==> src/rtl/id_ex_operand_stage_if.sv <==
// ID/EX operand-stage bus: ID-side inputs (operand selects, forwarding sources,
// decoded instruction) and the registered EX-side outputs.
interface id_ex_operand_stage_if #(
  parameter int XLEN   = 32,
  parameter int CTRL_W = 16,
  parameter int CNT_W  = 16
);
  logic [1:0]        MUX_PA_E;
  logic [1:0]        MUX_PB_E;
  logic              CUMUX_E;
  logic              flush;
  logic [4:0]        ID_RS1;
  logic [4:0]        ID_RS2;
  logic [XLEN-1:0]   RF_PA;
  logic [XLEN-1:0]   RF_PB;
  logic [XLEN-1:0]   ALU_OUT;
  logic [XLEN-1:0]   MEM_OUT;
  logic [XLEN-1:0]   PW;
  logic [XLEN-1:0]   ID_PC;
  logic [XLEN-1:0]   ID_IMM;
  logic [CTRL_W-1:0] ID_CTRL;
  logic [4:0]        ID_RD;
  logic              ID_RF_E;
  logic              ID_LOAD;

  logic [XLEN-1:0]   EX_PA;
  logic [XLEN-1:0]   EX_PB;
  logic [XLEN-1:0]   EX_PC;
  logic [XLEN-1:0]   EX_IMM;
  logic [CTRL_W-1:0] EX_CTRL;
  logic [4:0]        RD_EX;
  logic              EX_RF_E;
  logic              load_instr;
  logic [CNT_W-1:0]  bubble_count;

  modport master (
    output MUX_PA_E, MUX_PB_E, CUMUX_E, flush, ID_RS1, ID_RS2,
           RF_PA, RF_PB, ALU_OUT, MEM_OUT, PW, ID_PC, ID_IMM,
           ID_CTRL, ID_RD, ID_RF_E, ID_LOAD,
    input  EX_PA, EX_PB, EX_PC, EX_IMM, EX_CTRL, RD_EX, EX_RF_E,
           load_instr, bubble_count
  );

  modport slave (
    input  MUX_PA_E, MUX_PB_E, CUMUX_E, flush, ID_RS1, ID_RS2,
           RF_PA, RF_PB, ALU_OUT, MEM_OUT, PW, ID_PC, ID_IMM,
           ID_CTRL, ID_RD, ID_RF_E, ID_LOAD,
    output EX_PA, EX_PB, EX_PC, EX_IMM, EX_CTRL, RD_EX, EX_RF_E,
           load_instr, bubble_count
  );
endinterface

==> src/rtl/id_ex_operand_stage.sv <==
// ID/EX pipeline register: forwarding-mux operand select, bubble insertion on
// load-use stall or flush, and a saturating bubble counter.
module id_ex_operand_stage #(
  parameter int XLEN   = 32,
  parameter int CTRL_W = 16,
  parameter int CNT_W  = 16
) (
  input logic                  clk,
  input logic                  reset,
  id_ex_operand_stage_if.slave bus
);

  logic [XLEN-1:0] op_a;
  logic [XLEN-1:0] op_b;
  logic            bubble;

  // x0 must read as zero: the hazard unit may request forwarding for rs=0.
  always_comb begin
    op_a = '0;
    op_b = '0;
    case (bus.MUX_PA_E)
      2'b00:   op_a = bus.RF_PA;
      2'b01:   op_a = bus.ALU_OUT;
      2'b10:   op_a = bus.MEM_OUT;
      default: op_a = bus.PW;
    endcase
    case (bus.MUX_PB_E)
      2'b00:   op_b = bus.RF_PB;
      2'b01:   op_b = bus.ALU_OUT;
      2'b10:   op_b = bus.MEM_OUT;
      default: op_b = bus.PW;
    endcase
    if (bus.ID_RS1 == 5'd0) op_a = '0;
    if (bus.ID_RS2 == 5'd0) op_b = '0;
  end

  assign bubble = bus.flush | bus.CUMUX_E;

  // A bubble zeroes the whole stage; the stalled instruction is recaptured later.
  always_ff @(posedge clk) begin
    if (reset || bubble) begin
      bus.EX_PA      <= '0;
      bus.EX_PB      <= '0;
      bus.EX_PC      <= '0;
      bus.EX_IMM     <= '0;
      bus.EX_CTRL    <= '0;
      bus.RD_EX      <= '0;
      bus.EX_RF_E    <= 1'b0;
      bus.load_instr <= 1'b0;
    end else begin
      bus.EX_PA      <= op_a;
      bus.EX_PB      <= op_b;
      bus.EX_PC      <= bus.ID_PC;
      bus.EX_IMM     <= bus.ID_IMM;
      bus.EX_CTRL    <= bus.ID_CTRL;
      bus.RD_EX      <= bus.ID_RD;
      bus.EX_RF_E    <= bus.ID_RF_E & (bus.ID_RD != 5'd0);
      bus.load_instr <= bus.ID_LOAD;
    end
  end

  always_ff @(posedge clk) begin
    if (reset) begin
      bus.bubble_count <= '0;
    end else if (bubble && (bus.bubble_count != {CNT_W{1'b1}})) begin
      bus.bubble_count <= bus.bubble_count + 1'b1;
    end
  end

endmodule

==> src/flat_wrapper.sv <==
// flat-port wrapper written by rule: the top's interface ports become plain ports
module id_ex_operand_stage_flat 
#(
  parameter int XLEN   = 32,
  parameter int CTRL_W = 16,
  parameter int CNT_W  = 16
)
  (clk, reset, bus_MUX_PA_E, bus_MUX_PB_E, bus_CUMUX_E, bus_flush, bus_ID_RS1, bus_ID_RS2, bus_RF_PA, bus_RF_PB, bus_ALU_OUT, bus_MEM_OUT, bus_PW, bus_ID_PC, bus_ID_IMM, bus_ID_CTRL, bus_ID_RD, bus_ID_RF_E, bus_ID_LOAD, bus_EX_PA, bus_EX_PB, bus_EX_PC, bus_EX_IMM, bus_EX_CTRL, bus_RD_EX, bus_EX_RF_E, bus_load_instr, bus_bubble_count);
  id_ex_operand_stage_if #(.XLEN(XLEN), .CTRL_W(CTRL_W), .CNT_W(CNT_W)) bus_i ();
  input logic clk;
  input logic reset;
  input wire logic [$bits(bus_i.MUX_PA_E)-1:0] bus_MUX_PA_E;
  input wire logic [$bits(bus_i.MUX_PB_E)-1:0] bus_MUX_PB_E;
  input wire logic [$bits(bus_i.CUMUX_E)-1:0] bus_CUMUX_E;
  input wire logic [$bits(bus_i.flush)-1:0] bus_flush;
  input wire logic [$bits(bus_i.ID_RS1)-1:0] bus_ID_RS1;
  input wire logic [$bits(bus_i.ID_RS2)-1:0] bus_ID_RS2;
  input wire logic [$bits(bus_i.RF_PA)-1:0] bus_RF_PA;
  input wire logic [$bits(bus_i.RF_PB)-1:0] bus_RF_PB;
  input wire logic [$bits(bus_i.ALU_OUT)-1:0] bus_ALU_OUT;
  input wire logic [$bits(bus_i.MEM_OUT)-1:0] bus_MEM_OUT;
  input wire logic [$bits(bus_i.PW)-1:0] bus_PW;
  input wire logic [$bits(bus_i.ID_PC)-1:0] bus_ID_PC;
  input wire logic [$bits(bus_i.ID_IMM)-1:0] bus_ID_IMM;
  input wire logic [$bits(bus_i.ID_CTRL)-1:0] bus_ID_CTRL;
  input wire logic [$bits(bus_i.ID_RD)-1:0] bus_ID_RD;
  input wire logic [$bits(bus_i.ID_RF_E)-1:0] bus_ID_RF_E;
  input wire logic [$bits(bus_i.ID_LOAD)-1:0] bus_ID_LOAD;
  output wire logic [$bits(bus_i.EX_PA)-1:0] bus_EX_PA;
  output wire logic [$bits(bus_i.EX_PB)-1:0] bus_EX_PB;
  output wire logic [$bits(bus_i.EX_PC)-1:0] bus_EX_PC;
  output wire logic [$bits(bus_i.EX_IMM)-1:0] bus_EX_IMM;
  output wire logic [$bits(bus_i.EX_CTRL)-1:0] bus_EX_CTRL;
  output wire logic [$bits(bus_i.RD_EX)-1:0] bus_RD_EX;
  output wire logic [$bits(bus_i.EX_RF_E)-1:0] bus_EX_RF_E;
  output wire logic [$bits(bus_i.load_instr)-1:0] bus_load_instr;
  output wire logic [$bits(bus_i.bubble_count)-1:0] bus_bubble_count;
  assign bus_i.MUX_PA_E = bus_MUX_PA_E;
  assign bus_i.MUX_PB_E = bus_MUX_PB_E;
  assign bus_i.CUMUX_E = bus_CUMUX_E;
  assign bus_i.flush = bus_flush;
  assign bus_i.ID_RS1 = bus_ID_RS1;
  assign bus_i.ID_RS2 = bus_ID_RS2;
  assign bus_i.RF_PA = bus_RF_PA;
  assign bus_i.RF_PB = bus_RF_PB;
  assign bus_i.ALU_OUT = bus_ALU_OUT;
  assign bus_i.MEM_OUT = bus_MEM_OUT;
  assign bus_i.PW = bus_PW;
  assign bus_i.ID_PC = bus_ID_PC;
  assign bus_i.ID_IMM = bus_ID_IMM;
  assign bus_i.ID_CTRL = bus_ID_CTRL;
  assign bus_i.ID_RD = bus_ID_RD;
  assign bus_i.ID_RF_E = bus_ID_RF_E;
  assign bus_i.ID_LOAD = bus_ID_LOAD;
  assign bus_EX_PA = bus_i.EX_PA;
  assign bus_EX_PB = bus_i.EX_PB;
  assign bus_EX_PC = bus_i.EX_PC;
  assign bus_EX_IMM = bus_i.EX_IMM;
  assign bus_EX_CTRL = bus_i.EX_CTRL;
  assign bus_RD_EX = bus_i.RD_EX;
  assign bus_EX_RF_E = bus_i.EX_RF_E;
  assign bus_load_instr = bus_i.load_instr;
  assign bus_bubble_count = bus_i.bubble_count;
  id_ex_operand_stage #(.XLEN(XLEN), .CTRL_W(CTRL_W), .CNT_W(CNT_W)) u_core (.clk(clk), .reset(reset), .bus(bus_i));
endmodule
==> config.mk <==
export PLATFORM = ihp-sg13g2
export DESIGN_NAME = id_ex_operand_stage_flat
export DESIGN_NICKNAME = d
export VERILOG_FILES = /design/src/rtl/id_ex_operand_stage_if.sv /design/src/rtl/id_ex_operand_stage.sv /design/src/flat_wrapper.sv
export SDC_FILE = /design/constraint.sdc
export NUM_CORES = 1
export LEC_CHECK = 0
export BUFFER_PORTS_ARGS = -buffer_cell sg13g2_buf_2
export CAP_MARGIN = 20
export CORE_MARGIN = 25
export CORE_UTILIZATION = 50
export CTS_CLUSTER_DIAMETER = 120
export DETAILED_ROUTE_END_ITERATION = 7
export PLACE_DENSITY = 0.88
export SLEW_MARGIN = 10
export SYNTH_ARGS = -nofsm -noshare
export SYNTH_HDL_FRONTEND = slang
export SYNTH_SLANG_ARGS = --single-unit
==> constraint.sdc <==
create_clock -name clk -period 1.8 [get_ports clk]
set_input_delay 0.09 -clock clk [delete_from_list [all_inputs] [get_ports clk]]
set_output_delay 0.09 -clock clk [all_outputs]
set_load 0.02 [all_outputs]
Word level (Yosys, flattened, before mapping)
Cells that the tools add are included.
{"block": "classes", "n_shift": 0, "n_lt_le_gt_ge": 0, "n_div": 0, "reduce_logical": 9, "bitwise_logic": 2, "n_mux": 2, "n_eq_ne": 5, "mul": 0, "n_addsub": 1}
{"op": "32-bit case mux with 3 select lines", "count": 2}
{"op": "16-bit by 1-bit adder with 16-bit output (second input constant)", "count": 1}
{"op": "16-bit != test (second input constant)", "count": 1}
{"op": "5-bit zero test", "count": 2}
{"op": "5-bit nonzero test", "count": 1}
{"op": "2-bit by 1-bit equality test with 1-bit output (second input constant)", "count": 2}
{"op": "2-bit equality test (second input constant)", "count": 2}
{"op": "2-bit zero test", "count": 2}
{"op": "2-bit OR reduction", "count": 2}
{"op": "1-bit AND", "count": 1}
{"op": "1-bit logical AND", "count": 1}
{"op": "1-bit logical OR", "count": 1}
{"op": "1-bit OR", "count": 1}
{"block": "word_totals", "in_bits": 265, "mem_count": 0, "register_bits": 167, "ram_bits": 0, "latch_bits": 0, "rom_bits": 0}

Longest topological paths before layout
Gate-level depths: netlist of run 1.
{"block": "logic_depth", "depth_word": 3, "depth_mapped": 6, "mapped_depth_nobuf": 4}

Worst setup path after synthesis of run 1
Ideal clock, no wire load.
{"block": "synth_path", "kind": "flip-flop to flip-flop", "from": "register, netlist name u_core.bus.bubble_count[5]", "to": "register, netlist name u_core.bus.bubble_count[10]", "stages_incl_launch_ff": 6, "synth_period_minus_slack_ns": 1.156, "arrival_ns": 1.034, "setup_slack_ns": 0.644, "setup_time_ns": 0.122, "required_ns": 1.678, "n_path_buf": 1, "path_cell_list": "dfrbpq_1 -> nand3_1 -> or4_1 -> buf_4 -> nor4_2 -> mux2_1"}
{"block": "synth_between", "elab_chain_len": 2}
{"item": "branches (longest 2 deep; another with 16-bit by 1-bit adder with 16-bit output)"}
Several ways; the timed one is not identified.
A chain may end at the register's enable or synchronous reset.

Worst setup path in the final report of run 1
{"block": "layout_path", "from": "input port bus_CUMUX_E", "to": "register, netlist name u_core.bus.EX_CTRL[9]"}
{"block": "layout_between", "elab_chain_len": 2}
{"item": "from (decl)", "line_no": "flat_wrapper.sv:14", "source": "input wire logic [$bits(bus_i.CUMUX_E)-1:0] bus_CUMUX_E;"}
{"item": "1-bit OR", "line_no": "id_ex_operand_stage.sv:37", "source": "assign bubble = bus.flush | bus.CUMUX_E;"}
{"item": "1-bit logical OR", "line_no": "id_ex_operand_stage.sv:41", "source": "if (reset || bubble) begin"}
Every way passes these cells.

==> results_dict.tcl, run 1 <==
set metrics [dict create \
    num_io_pins 432 \
    critical_path.reg2reg.endpoint "u_core.bus.bubble_count[5]" \
    drc 0 \
    timing.critical_path.from_type "input port" \
    cts.htree.levels 5 \
    max-clock-path-buffers 3 \
    place.detailed.instances 1118 \
    areaGrowthSynthToFinish_pct 61.4 \
    final.fill_count 788 \
    synth_cell_types 29 \
    grt_start_max_net_pins 17 \
    rsz0062_at_grt "false" \
    final.setup_skew_ns 0.00708 \
    die_area_um2 45300 \
    regToRegStartpoint "u_core.bus.bubble_count[7]" \
    grt_pass1_wl_um 69400 \
    metal4_wirelength_um 2310 \
    cp.arrival_ns 1.86 \
    status "finished, violations left" \
    postSynthAreaPerCell_um2 25.9 \
    ff2ff_path_depth 4 \
    total_routed_length_um 50300 \
    clock_sinks 167 \
    via_to_cell_ratio 5.66 \
    power_frac_comb_pct 9.5 \
    postSynthCellCount 511 \
    ir_drop_mv 11.0 \
    floorplan.die.width_um 213 \
    final-instance-count-excl-fill 1263 \
    yosys_warning_count 1 \
    numCtsBuffers 49 \
    timing.final.hold_violations 0 \
    crit_path_end_kind "flop" \
    post_cts_resized 0 \
    power.switching_mw 1.76 \
    timing.slew.headroom_pct 78.3 \
    gp_congestion 0.661 \
    initial_utilization_pct 51.4 \
    cts_tree "built" \
    metal2_length_um 23900 \
    synth-main-ff-cell "dfrbpq_1" \
    finalCriticalPeriod_ns 1.62 \
    seq_power_share_pct 51.2 \
    finalSetupTns_ns 0 \
    hold_path_class "input port to flop" \
    row_count 42 \
    number_of_max_fanout_violations_in_the_final_report 1 \
    critical_path.max_fanout 8 \
    power.leakage_nw 499 \
    clkSlewWorstSetupHoldPaths_ns 0.03 \
    grt_remaining_overflow 0 \
    antenna_violating_nets_post_route 0 \
    route.vias.total 7150 \
    drt-wirelength-per-cell_um 39.9 \
    route.metal3.wl_um 24000 \
    detailedRoute.firstPassIterationCount 4 \
    finalSetupViolations 0 \
    critical_path_class "input port to flop" \
    timing.final.crit_share_pct 89.8 \
    timing_worst_slew_pin_value_ns 0.545 \
    grt_antenna_before_repair 0 \
    max_freq_ghz 0.619 \
    dp.final_hpwl_um 33800 \
    grt_use_total_pct 14.4 \
    synthesis_stage_register_bit_count 167 \
    final_layout_size_suffix_gt1_share_pct 38.8 \
    floorplan_core_area_um2 25800 \
    placement.io_buffers 431 \
    power.switching_fraction_pct 17.4 \
    hold_path_end "u_core.bus.EX_IMM[31]" \
    cell_area_power_density_nw_per_um2 472 \
    first_global_vias 7553 \
    violations "fanout limit" \
    synthesis.area_um2 13200 \
    synth_sequential_area_ratio_pct 61.8 \
    internal_power_mw 8.35 \
    detail_route.iter0.violations 525 \
    ff2ff_setup_slack_ns 0.31 \
    die_height_um 213 \
    insertedDiodeCount 0 \
    timing.hold.worst_path_depth 3 \
    maxCapViolations 0 \
    clk-insertion-delay-late_ns 0.37 \
    clock_power_share_pct 39.3 \
    critPathRequiredTime_ns 2.04 \
    cts-root-buf "buf_8" \
    nNetsFinal 1523 \
    hold_start "reset" \
    timing.final.max_slew_violations 0 \
    tap-cell-count 0 \
]
cell usage after synthesis (3+ instances only):
library cell | number | share of area [%]
dfrbpq_1 | 167 | 62
and2_1 | 87 | 6.0
nor2b_1 | 70 | 4.8
mux4_1 | 64 | 18
buf_1 | 19 | 1.0
buf_2 | 19 | 1.3
a21oi_1 | 13 | 0.89
nor2_1 | 10 | 0.55
nor3_1 | 10 | 0.68
inv_1 | 9 | 0.37
mux2_1 | 5 | 0.68
o21ai_1 | 5 | 0.34
nand3_1 | 4 | 0.27
nand4_1 | 4 | 0.33
nor4_2 | 4 | 0.66
or4_1 | 3 | 0.33
critical path, cell delays in order:
cell and delay (ns):
dlygate4sd3_1 0.36, buf_2 0.09, nor3_1 0.39, buf_2 0.21, buf_1 0.13, buf_1 0.20, buf_1 0.22, and2_1 0.16
worst max-delay path by stage:
| stage | start | endpoint | cells past startpoint |
|---|---|---|---|
| after global routing | bus_CUMUX_E | u_core.bus.EX_CTRL[9] | 8 |
| after CTS | bus_CUMUX_E | u_core.bus.EX_CTRL[9] | 8 |
| after floorplan | u_core.bus.bubble_count[5] | u_core.bus.bubble_count[10] | 5 |
| final | bus_CUMUX_E | u_core.bus.EX_CTRL[9] | 8 |
| after detailed placement | bus_flush | u_core.bus.EX_PB[13] | 5 |
| after global placement | bus_flush | u_core.bus.EX_PB[28] | 5 |
kinds of logic (layout without fill, tap and decap cells):
group	count (synthesis)	count (layout)	share of synthesized area (%)
and+or+nand+nor	205	205	14.7
other	1	167	0.0548
AOI/OAI and AO/OA	20	20	1.44
DFF	167	167	61.8
buffers and inverters	49	635	2.93
muxes	69	69	19.1
state kept, by name (all words and copies together) (netlist names):
signal / cells
u_core.bus.EX_PC: 32
u_core.bus.EX_PB: 32
u_core.bus.RD_EX: 5
u_core.bus.bubble_count: 16
u_core.bus.load_instr: 1
u_core.bus.EX_CTRL: 16
u_core.bus.EX_RF_E: 1
u_core.bus.EX_IMM: 32
u_core.bus.EX_PA: 32
power by group through the flow:
| stage | sequential [mW] | clock, mW | combinational [mW] |
|---|---|---|---|
| 3_5_place_dp | 5.21 | 0 | 0.781 |
| 2_1_floorplan | 5.26 | 0 | 0.367 |
| 5_1_grt | 5.17 | 4.13 | 1.01 |
| 3_3_place_gp | 5.21 | 0 | 0.765 |
| 6_report | 5.17 | 3.97 | 0.962 |
| 4_1_cts | 5.17 | 3.92 | 0.917 |
metal layers:
layer	vias to the layer above	track usage, %	part of all wire, %
Metal1	3332	-	-
Metal2	3454	33.2	47
Metal3	341	24.2	48
Metal4	23	1.21	4.6
Metal5	-	0.0847	0.33
layout by cell type (no fill, tap or decap), types with 16 or more instances in the layout:
cell type	netlist	routed
buf_8	0	33
nor2b_1	70	70
mux4_1	64	64
dfrbpq_1	167	167
buf_1	19	47
buf_16	0	16
tiehi	1	167
buf_2	19	434
inv_1	9	16
and2_1	87	87
dlygate4sd3_1	0	89
area by class of cell:
type	instances	area, um^2	share of cell area, %
clock buffers	49	1500	7.03
repair buffers	570	5730	26.8
inverters	9	49.0	0.229
multi-input cells	294	4670	21.8
tie cells	167	1210	5.67
clock inverters	7	38.1	0.178
flip-flops and latches	167	8180	38.3
through the flow:
stage / cell area [um^2] / setup WS, ns / hold slack (ns) / utilization (%) / power (mW)
2_1_floorplan: 14500 / 0.644 / 0.177 / - / 5.63
3_5_place_dp: 18400 / 0.345 / 0.241 / 71.4 / 5.99
3_3_place_gp: 18400 / 0.381 / 0.239 / 71.4 / 5.97
6_report: 21400 / 0.184 / 0.0443 / 83.0 / 10.1
4_1_cts: 21400 / 0.304 / 0.0167 / 83.0 / 10.0
5_1_grt: 21400 / 0.182 / 0.0204 / 83.0 / 10.3
timing repair:
action / CTS / global route
endpoints found under the hold margin: 88 / 0
setup buffers: 0 / 0
hold buffers: 89 / 0
Power figures use the tool's default switching activity.
==> run 2, diff against run 1 <==
--- a/config.mk
+++ b/config.mk
@@ -5,10 +5,11 @@
 export SDC_FILE = /design/constraint.sdc
 export NUM_CORES = 1
 export LEC_CHECK = 0
+export ABC_AREA = 1
 export BUFFER_PORTS_ARGS = -buffer_cell sg13g2_buf_2
 export CAP_MARGIN = 20
 export CORE_MARGIN = 25
-export CORE_UTILIZATION = 50
+export CORE_UTILIZATION = 49
 export CTS_CLUSTER_DIAMETER = 120
 export DETAILED_ROUTE_END_ITERATION = 7
 export PLACE_DENSITY = 0.88
==> run 2 against run 1 <==
  * The run ends with fanout limit, setup timing unresolved
  * Final cell count rose by 23%
  * Combinational power rose by 23%
  * Largest power group unchanged
  * Synthesized cell count rose by 19%
  * Die area fell by 4.2%
==> results_dict.tcl, run 2 <==
set metrics [dict create \
    postSynthAreaPerCell_um2 20.1 \
    timing.hold.worst_path_depth 3 \
    final-instance-count-excl-fill 1553 \
    synthesis.area_um2 12300 \
    timing.final.hold_violations 0 \
    ff2ff_setup_slack_ns -0.26 \
    most_numerous_cell_in_the_yosys_netlist "dfrbpq_1" \
    finalSetupTns_ns -3.39 \
    row_count 41 \
    rsz0062_at_grt "true" \
    yosysTopAreaCellShare_pct 66.7 \
    power.switching_fraction_pct 20.8 \
    clk-insertion-delay-late_ns 0.38 \
    critPathRequiredTime_ns 2.03 \
    grt_antenna_before_repair 0 \
    hold_path_end "u_core.bus.EX_PA[30]" \
    num_io_pins 432 \
    antenna_violating_nets_post_route 0 \
    placement.io_buffers 431 \
    cpLargestDelayFamily "simple AND/OR/NAND/NOR gates" \
    grt_pass1_wl_um 93200 \
    gp_congestion 0.626 \
    final_layout_size_suffix_gt1_share_pct 33.0 \
    drt-wirelength-per-cell_um 49.7 \
    cts_tree "built" \
    timing.final.crit_share_pct 114 \
    place.detailed.instances 1233 \
    ir_drop_mv 5.55 \
    drc 0 \
    timing.critical_path.from_type "flop" \
    cts-root-buf "buf_8" \
    finalCriticalPeriod_ns 2.06 \
    cell_area_power_density_nw_per_um2 454 \
    die_height_um 208 \
    synthesis_stage_register_bit_count 167 \
    max_freq_ghz 0.486 \
    synth_largest_area_cell "dfrbpq_1" \
    nNetsFinal 1813 \
    synth_sequential_area_ratio_pct 66.7 \
    critical_path_class "flop to flop" \
    power_frac_comb_pct 11.2 \
    critical_path.reg2reg.endpoint "u_core.bus.bubble_count[3]" \
    insertedDiodeCount 0 \
    status "finished, violations left" \
    floorplan_core_area_um2 24400 \
    mostFrequentLayoutCell "buf_2" \
    total_routed_length_um 77200 \
    ff2ff_path_depth 11 \
    final.setup_skew_ns 0.00401 \
    seq_power_share_pct 48.9 \
    regToRegStartpoint "u_core.bus.bubble_count[0]" \
    detail_route.iter0.violations 2007 \
    synth_cell_types 24 \
    violations "fanout limit, setup timing" \
    cp_num_buf_inv 1 \
    synth-main-ff-cell "dfrbpq_1" \
    areaGrowthSynthToFinish_pct 90.2 \
    timing_worst_slew_pin_value_ns 0.636 \
    hold_path_class "input port to flop" \
    max-clock-path-buffers 3 \
    detailedRoute.firstPassIterationCount 5 \
    numCtsBuffers 49 \
    number_of_max_fanout_violations_in_the_final_report 1 \
    grt_use_total_pct 20.7 \
    tap-cell-count 0 \
    crit_path_end_kind "flop" \
    worst_path_largest_cell_delay_ns 0.24 \
    internal_power_mw 8.38 \
    critical_path.max_fanout 7 \
    grt_remaining_overflow 0 \
    die_area_um2 43400 \
    floorplan.die.width_um 208 \
    first_global_vias 9761 \
    initial_utilization_pct 50.3 \
    path_cells "nand2_2, nor3_2, nand4_1, nor3_2, nand3_1, nor3_2, nand3_1, buf_4, nand3_1, nand2_1, nor2_1" \
    finalSetupViolations 16 \
    grt_start_max_net_pins 17 \
    ys_top_cells_by_area "dfrbpq_1 67%, a22oi_1 11%, nor2b_1 6.4%" \
    clkSlewWorstSetupHoldPaths_ns 0.03 \
    mostFrequentLayoutCells "436 x buf_2, 247 x dlygate4sd3_1, 167 x tiehi, 165 x dfrbpq_1, 128 x a22oi_1" \
    synth_common_cells "167 x dfrbpq_1, 128 x a22oi_1, 86 x nor2b_1" \
    yosys_warning_count 1 \
    postSynthCellCount 610 \
    clock_power_share_pct 39.9 \
    final_core_occ_pct 95.6 \
    post-route-worst-setup-slack_ns -0.258 \
    timing.final.max_slew_violations 0 \
    power.leakage_nw 384 \
    via_to_cell_ratio 7.01 \
    hold_start "bus_MEM_OUT[30]" \
    cts.htree.levels 5 \
    power.switching_mw 2.20 \
    dp.final_hpwl_um 36800 \
    clock_sinks 167 \
    timing.slew.headroom_pct 74.6 \
    maxCapViolations 0 \
    route.vias.total 10888 \
    cpMaxStageDelayCell "nand3_1" \
    cp.arrival_ns 2.29 \
]
run 2: worst min-delay path, cell delays in order:
cell,delay [ns]
buf_2,0.07
a22oi_1,0.10
a21oi_1,0.10
run 2: logic make-up after synthesis:
kind of cell | share of synthesized area [%]
buf+inv | 3.86
other cells | 0.0592
xor+xnor | 0.473
simple gates | 11.6
flops | 66.7
compound gates | 17.3
run 2: routing by layer:
layer   track usage, %  vias up  wire length (um)
Metal2            50.3     5207             32300
Metal1               -     4028                 -
Metal3            26.5     1582             27700
Metal5               0        -               446
Metal4            9.92       71             16800
run 2: final cells by class:
class	count	area, um^2
Clock inverter	7	38.1
Tie cell	167	1210
Clock buffer	49	1500
Sequential cell	167	8180
Inverter	22	122
Fill cell	359	1060
Multi-Input combinational cell	375	3680
Timing Repair Buffer	766	8600
run 2: power by group through the flow:
stage	sequential, mW	combinational [mW]	clock, mW
floorplan	5.26	0.229	0
global placement	5.20	0.643	0
detailed placement	5.21	0.659	0
CTS	5.17	0.990	3.94
global route	5.18	1.21	4.27
finish	5.18	1.18	4.23
run 2: how the worst max path moves through the flow:
stage | startpoint | end | depth (start not counted)
after floorplan | u_core.bus.bubble_count[0] | u_core.bus.bubble_count[5] | 11
after global placement | u_core.bus.bubble_count[0] | u_core.bus.bubble_count[5] | 11
after detailed placement | u_core.bus.bubble_count[0] | u_core.bus.bubble_count[4] | 11
after CTS | u_core.bus.bubble_count[0] | u_core.bus.bubble_count[4] | 11
after global routing | u_core.bus.bubble_count[0] | u_core.bus.bubble_count[10] | 11
final | u_core.bus.bubble_count[0] | u_core.bus.bubble_count[3] | 11
run 2: through the flow:
stage | total power, mW | hold WS [ns] | setup WS, ns | instance area (um^2)
floorplan | 5.49 | 0.176 | 0.283 | 13500
CTS | 10.1 | 0.00105 | 0.0149 | 23100
global placement | 5.85 | 0.244 | 0.181 | 17600
detailed placement | 5.87 | 0.244 | 0.0470 | 17600
global route | 10.7 | -0.0113 | -0.274 | 23300
finish | 10.6 | 0.0242 | -0.258 | 23300
run 2: what timing repair did:
item	4_1_cts	5_1_grt
resized for setup	0	22
endpoints found under the setup margin	0	16
setup buffers	0	18
hold buffers	244	3
hold endpoints to repair	153	1
==> run 3, diff against run 2 <==
--- a/config.mk
+++ b/config.mk
@@ -9,10 +9,9 @@
 export BUFFER_PORTS_ARGS = -buffer_cell sg13g2_buf_2
 export CAP_MARGIN = 20
 export CORE_MARGIN = 25
-export CORE_UTILIZATION = 49
-export CTS_CLUSTER_DIAMETER = 120
+export CORE_UTILIZATION = 41
 export DETAILED_ROUTE_END_ITERATION = 7
-export PLACE_DENSITY = 0.88
+export PLACE_DENSITY = 0.78
 export SLEW_MARGIN = 10
 export SYNTH_ARGS = -nofsm -noshare
 export SYNTH_HDL_FRONTEND = slang
==> constraint.sdc (replaced) <==
create_clock -name clk -period 1.79 [get_ports clk]
set_input_delay 0.0895 -clock clk [delete_from_list [all_inputs] [get_ports clk]]
set_output_delay 0.0895 -clock clk [all_outputs]
set_load 0.02 [all_outputs]
==> run 3 against run 2 <==
  * The run ends with fanout limit unresolved
  * Final cell count is essentially flat
  * Utilization shrank 16 points
  * Die area grew 15%
  * Sequential share of layout area shrank 0.065 points
  * Clock-buffer cell count is the same
  * Clock skew is essentially flat
  * Wire length shrank 23%
  * Critical path depth shrank 1
  * Critical path type is now input port to flop
  * Highest routed layer unchanged
==> results_dict.tcl, run 3 (synthesized netlist as in run 2, its figures left out) <==
set metrics [dict create \
    status "finished, violations left" \
    violations "fanout limit" \
    cpLargestDelayFamily "buffers and inverters" \
    grt_antenna_before_repair 0 \
    post-route-worst-setup-slack_ns 0.0404 \
    nNetsFinal 1812 \
    timing.slew.headroom_pct 80.2 \
    critical_path_cell_count 10 \
    antenna_violating_nets_post_route 0 \
    maxCapViolations 0 \
    regToRegStartpoint "u_core.bus.bubble_count[0]" \
    cell_area_power_density_nw_per_um2 441 \
    floorplan.die.width_um 223 \
    ff2ff_setup_slack_ns 0.13 \
    ir_drop_mv 7.23 \
    timing_worst_slew_pin_value_ns 0.497 \
    finalSetupTns_ns 0 \
    critical_path_class "input port to flop" \
    cp_num_buf_inv 7 \
    max-clock-path-buffers 3 \
    mostFrequentLayoutCell "buf_2" \
    grt_pass1_wl_um 81700 \
    power.leakage_nw 644 \
    floorplan_core_area_um2 29300 \
    num_io_pins 432 \
    critical_path.max_fanout 8 \
    areaGrowthSynthToFinish_pct 90.5 \
    worst_path_largest_cell_delay_ns 0.43 \
    drt-wirelength-per-cell_um 38.4 \
    tap-cell-count 0 \
    detail_route.iter0.violations 1012 \
    max_freq_ghz 0.572 \
    initial_utilization_pct 41.9 \
    clk-insertion-delay-late_ns 0.37 \
    final_layout_size_suffix_gt1_share_pct 32.1 \
    ff2ff_path_depth 11 \
    mostFrequentLayoutCells "441 x buf_2, 258 x dlygate4sd3_1, 167 x dfrbpq_1, 167 x tiehi, 128 x a22oi_1" \
    cts.htree.levels 5 \
    gp_congestion 0.614 \
    multi_input_comb_area_um2 3610 \
    dp_slack_ns 0.0551 \
    grt_start_max_net_pins 17 \
    row_count 45 \
    placement.io_buffers 431 \
    cts-root-buf "buf_8" \
    place.detailed.instances 1235 \
    final.fill_count 959 \
    clock_sinks 167 \
    finalCriticalPeriod_ns 1.75 \
    timing.final.max_slew_violations 0 \
    total_routed_length_um 59600 \
    timing.final.crit_share_pct 97.7 \
    critical_path.reg2reg.endpoint "u_core.bus.bubble_count[12]" \
    finalSetupViolations 0 \
    drc 0 \
    power.total_mw 10.3 \
    via_to_cell_ratio 6.01 \
    cpMaxStageDelayCell "dlygate4sd3_1" \
    regArea_um2 8180 \
    crit_path_end_kind "flop" \
    grt_use_total_pct 15.5 \
    timing.final.hold_violations 0 \
    hold_path_class "input port to flop" \
    first_global_vias 9062 \
    path_cells "buf_2, inv_1, nand2_1, inv_1, buf_2, buf_1, a22oi_1, dlygate4sd3_1, a21oi_1, dlygate4sd3_1" \
    route.vias.total 9335 \
    cts_tree "built" \
    insertedDiodeCount 0 \
    final.setup_skew_ns 0.00378 \
    grt_remaining_overflow 0 \
    number_of_max_fanout_violations_in_the_final_report 1 \
    crit_end "u_core.bus.EX_PB[23]" \
    final-instance-count-excl-fill 1552 \
    die_area_um2 49700 \
    numCtsBuffers 49 \
    clkSlewWorstSetupHoldPaths_ns 0.03 \
    timing.critical_path.from_type "input port" \
    dp.final_hpwl_um 36700 \
    detailedRoute.firstPassIterationCount 5 \
    die_height_um 223 \
    setup.worst_path.start "bus_MUX_PB_E[1]" \
    cp.arrival_ns 2.00 \
    critPathRequiredTime_ns 2.04 \
]
==> run 3: cell types whose count changed in the layout (fill, tap and decap cells not counted), sizes merged <==
cell	before	now
buf	568	556
dlygate4sd3	247	258
==> run 3: cell type report <==
| type | count | area share [%] |
|---|---|---|
| Multi-Input combinational cell | 375 | 15.4 |
| Clock buffer | 49 | 6.44 |
| Sequential cell | 167 | 35.0 |
| Clock inverter | 7 | 0.163 |
| Tie cell | 167 | 5.19 |
| Timing Repair Buffer | 765 | 37.3 |
| Inverter | 22 | 0.520 |
==> run 3: power breakdown <==
group | internal, mW | switching (mW)
combinational | 0.601 | 0.500
sequential | 5.17 | 0.0263
clock | 2.66 | 1.34
==> run 3: worst min path at each step <==
stage	slack, ns	endpoint	start	cells after the start
after floorplan	0.18	u_core.bus.EX_RF_E	bus_ID_RF_E	2
after global placement	0.24	u_core.bus.EX_PC[11]	bus_ID_PC[11]	2
after detailed placement	0.24	u_core.bus.EX_PC[24]	bus_ID_PC[24]	2
after CTS	0.002	u_core.bus.EX_PA[5]	bus_ALU_OUT[5]	3
after global routing	0.001	u_core.bus.EX_PA[5]	bus_ALU_OUT[5]	3
final	0.02	u_core.bus.EX_PA[14]	bus_ALU_OUT[14]	3
==> run 3: worst reg2reg max path, stage by stage, from the launching register on <==
cell and delay, ns:
dfrbpq_1 0.24, nand2_2 0.09, nor3_2 0.11, nand4_1 0.17
nor3_2 0.15, nand3_1 0.15, nor3_2 0.12, nand3_1 0.17
buf_1 0.13, nand2_2 0.08, nand2_1 0.08, a21oi_1 0.07
==> run 3: per-layer routing <==
layer | GRT usage (%) | vias up | wire length, um
Metal1 | - | 4021 | -
Metal4 | 5.29 | 29 | 8200
Metal2 | 39.2 | 4439 | 28800
Metal3 | 20.0 | 846 | 22400
Metal5 | 0.135 | - | 228
==> run 3: timing repair <==
item	in CTS	in global routing
endpoints found under the setup margin	0	16
hold buffers	256	2
endpoints found under the hold margin	155	1
setup buffers	0	3
gates resized for setup	0	2
==> run 3: metrics by stage <==
stage,hold slack (ns),utilization [%],cell area [um^2]
finish,0.0192,79.7,23400
global route,0.00103,79.7,23400
CTS,0.00178,79.5,23300
detailed placement,0.244,60.0,17600
global placement,0.243,60.0,17600
floorplan,0.175,-,13500
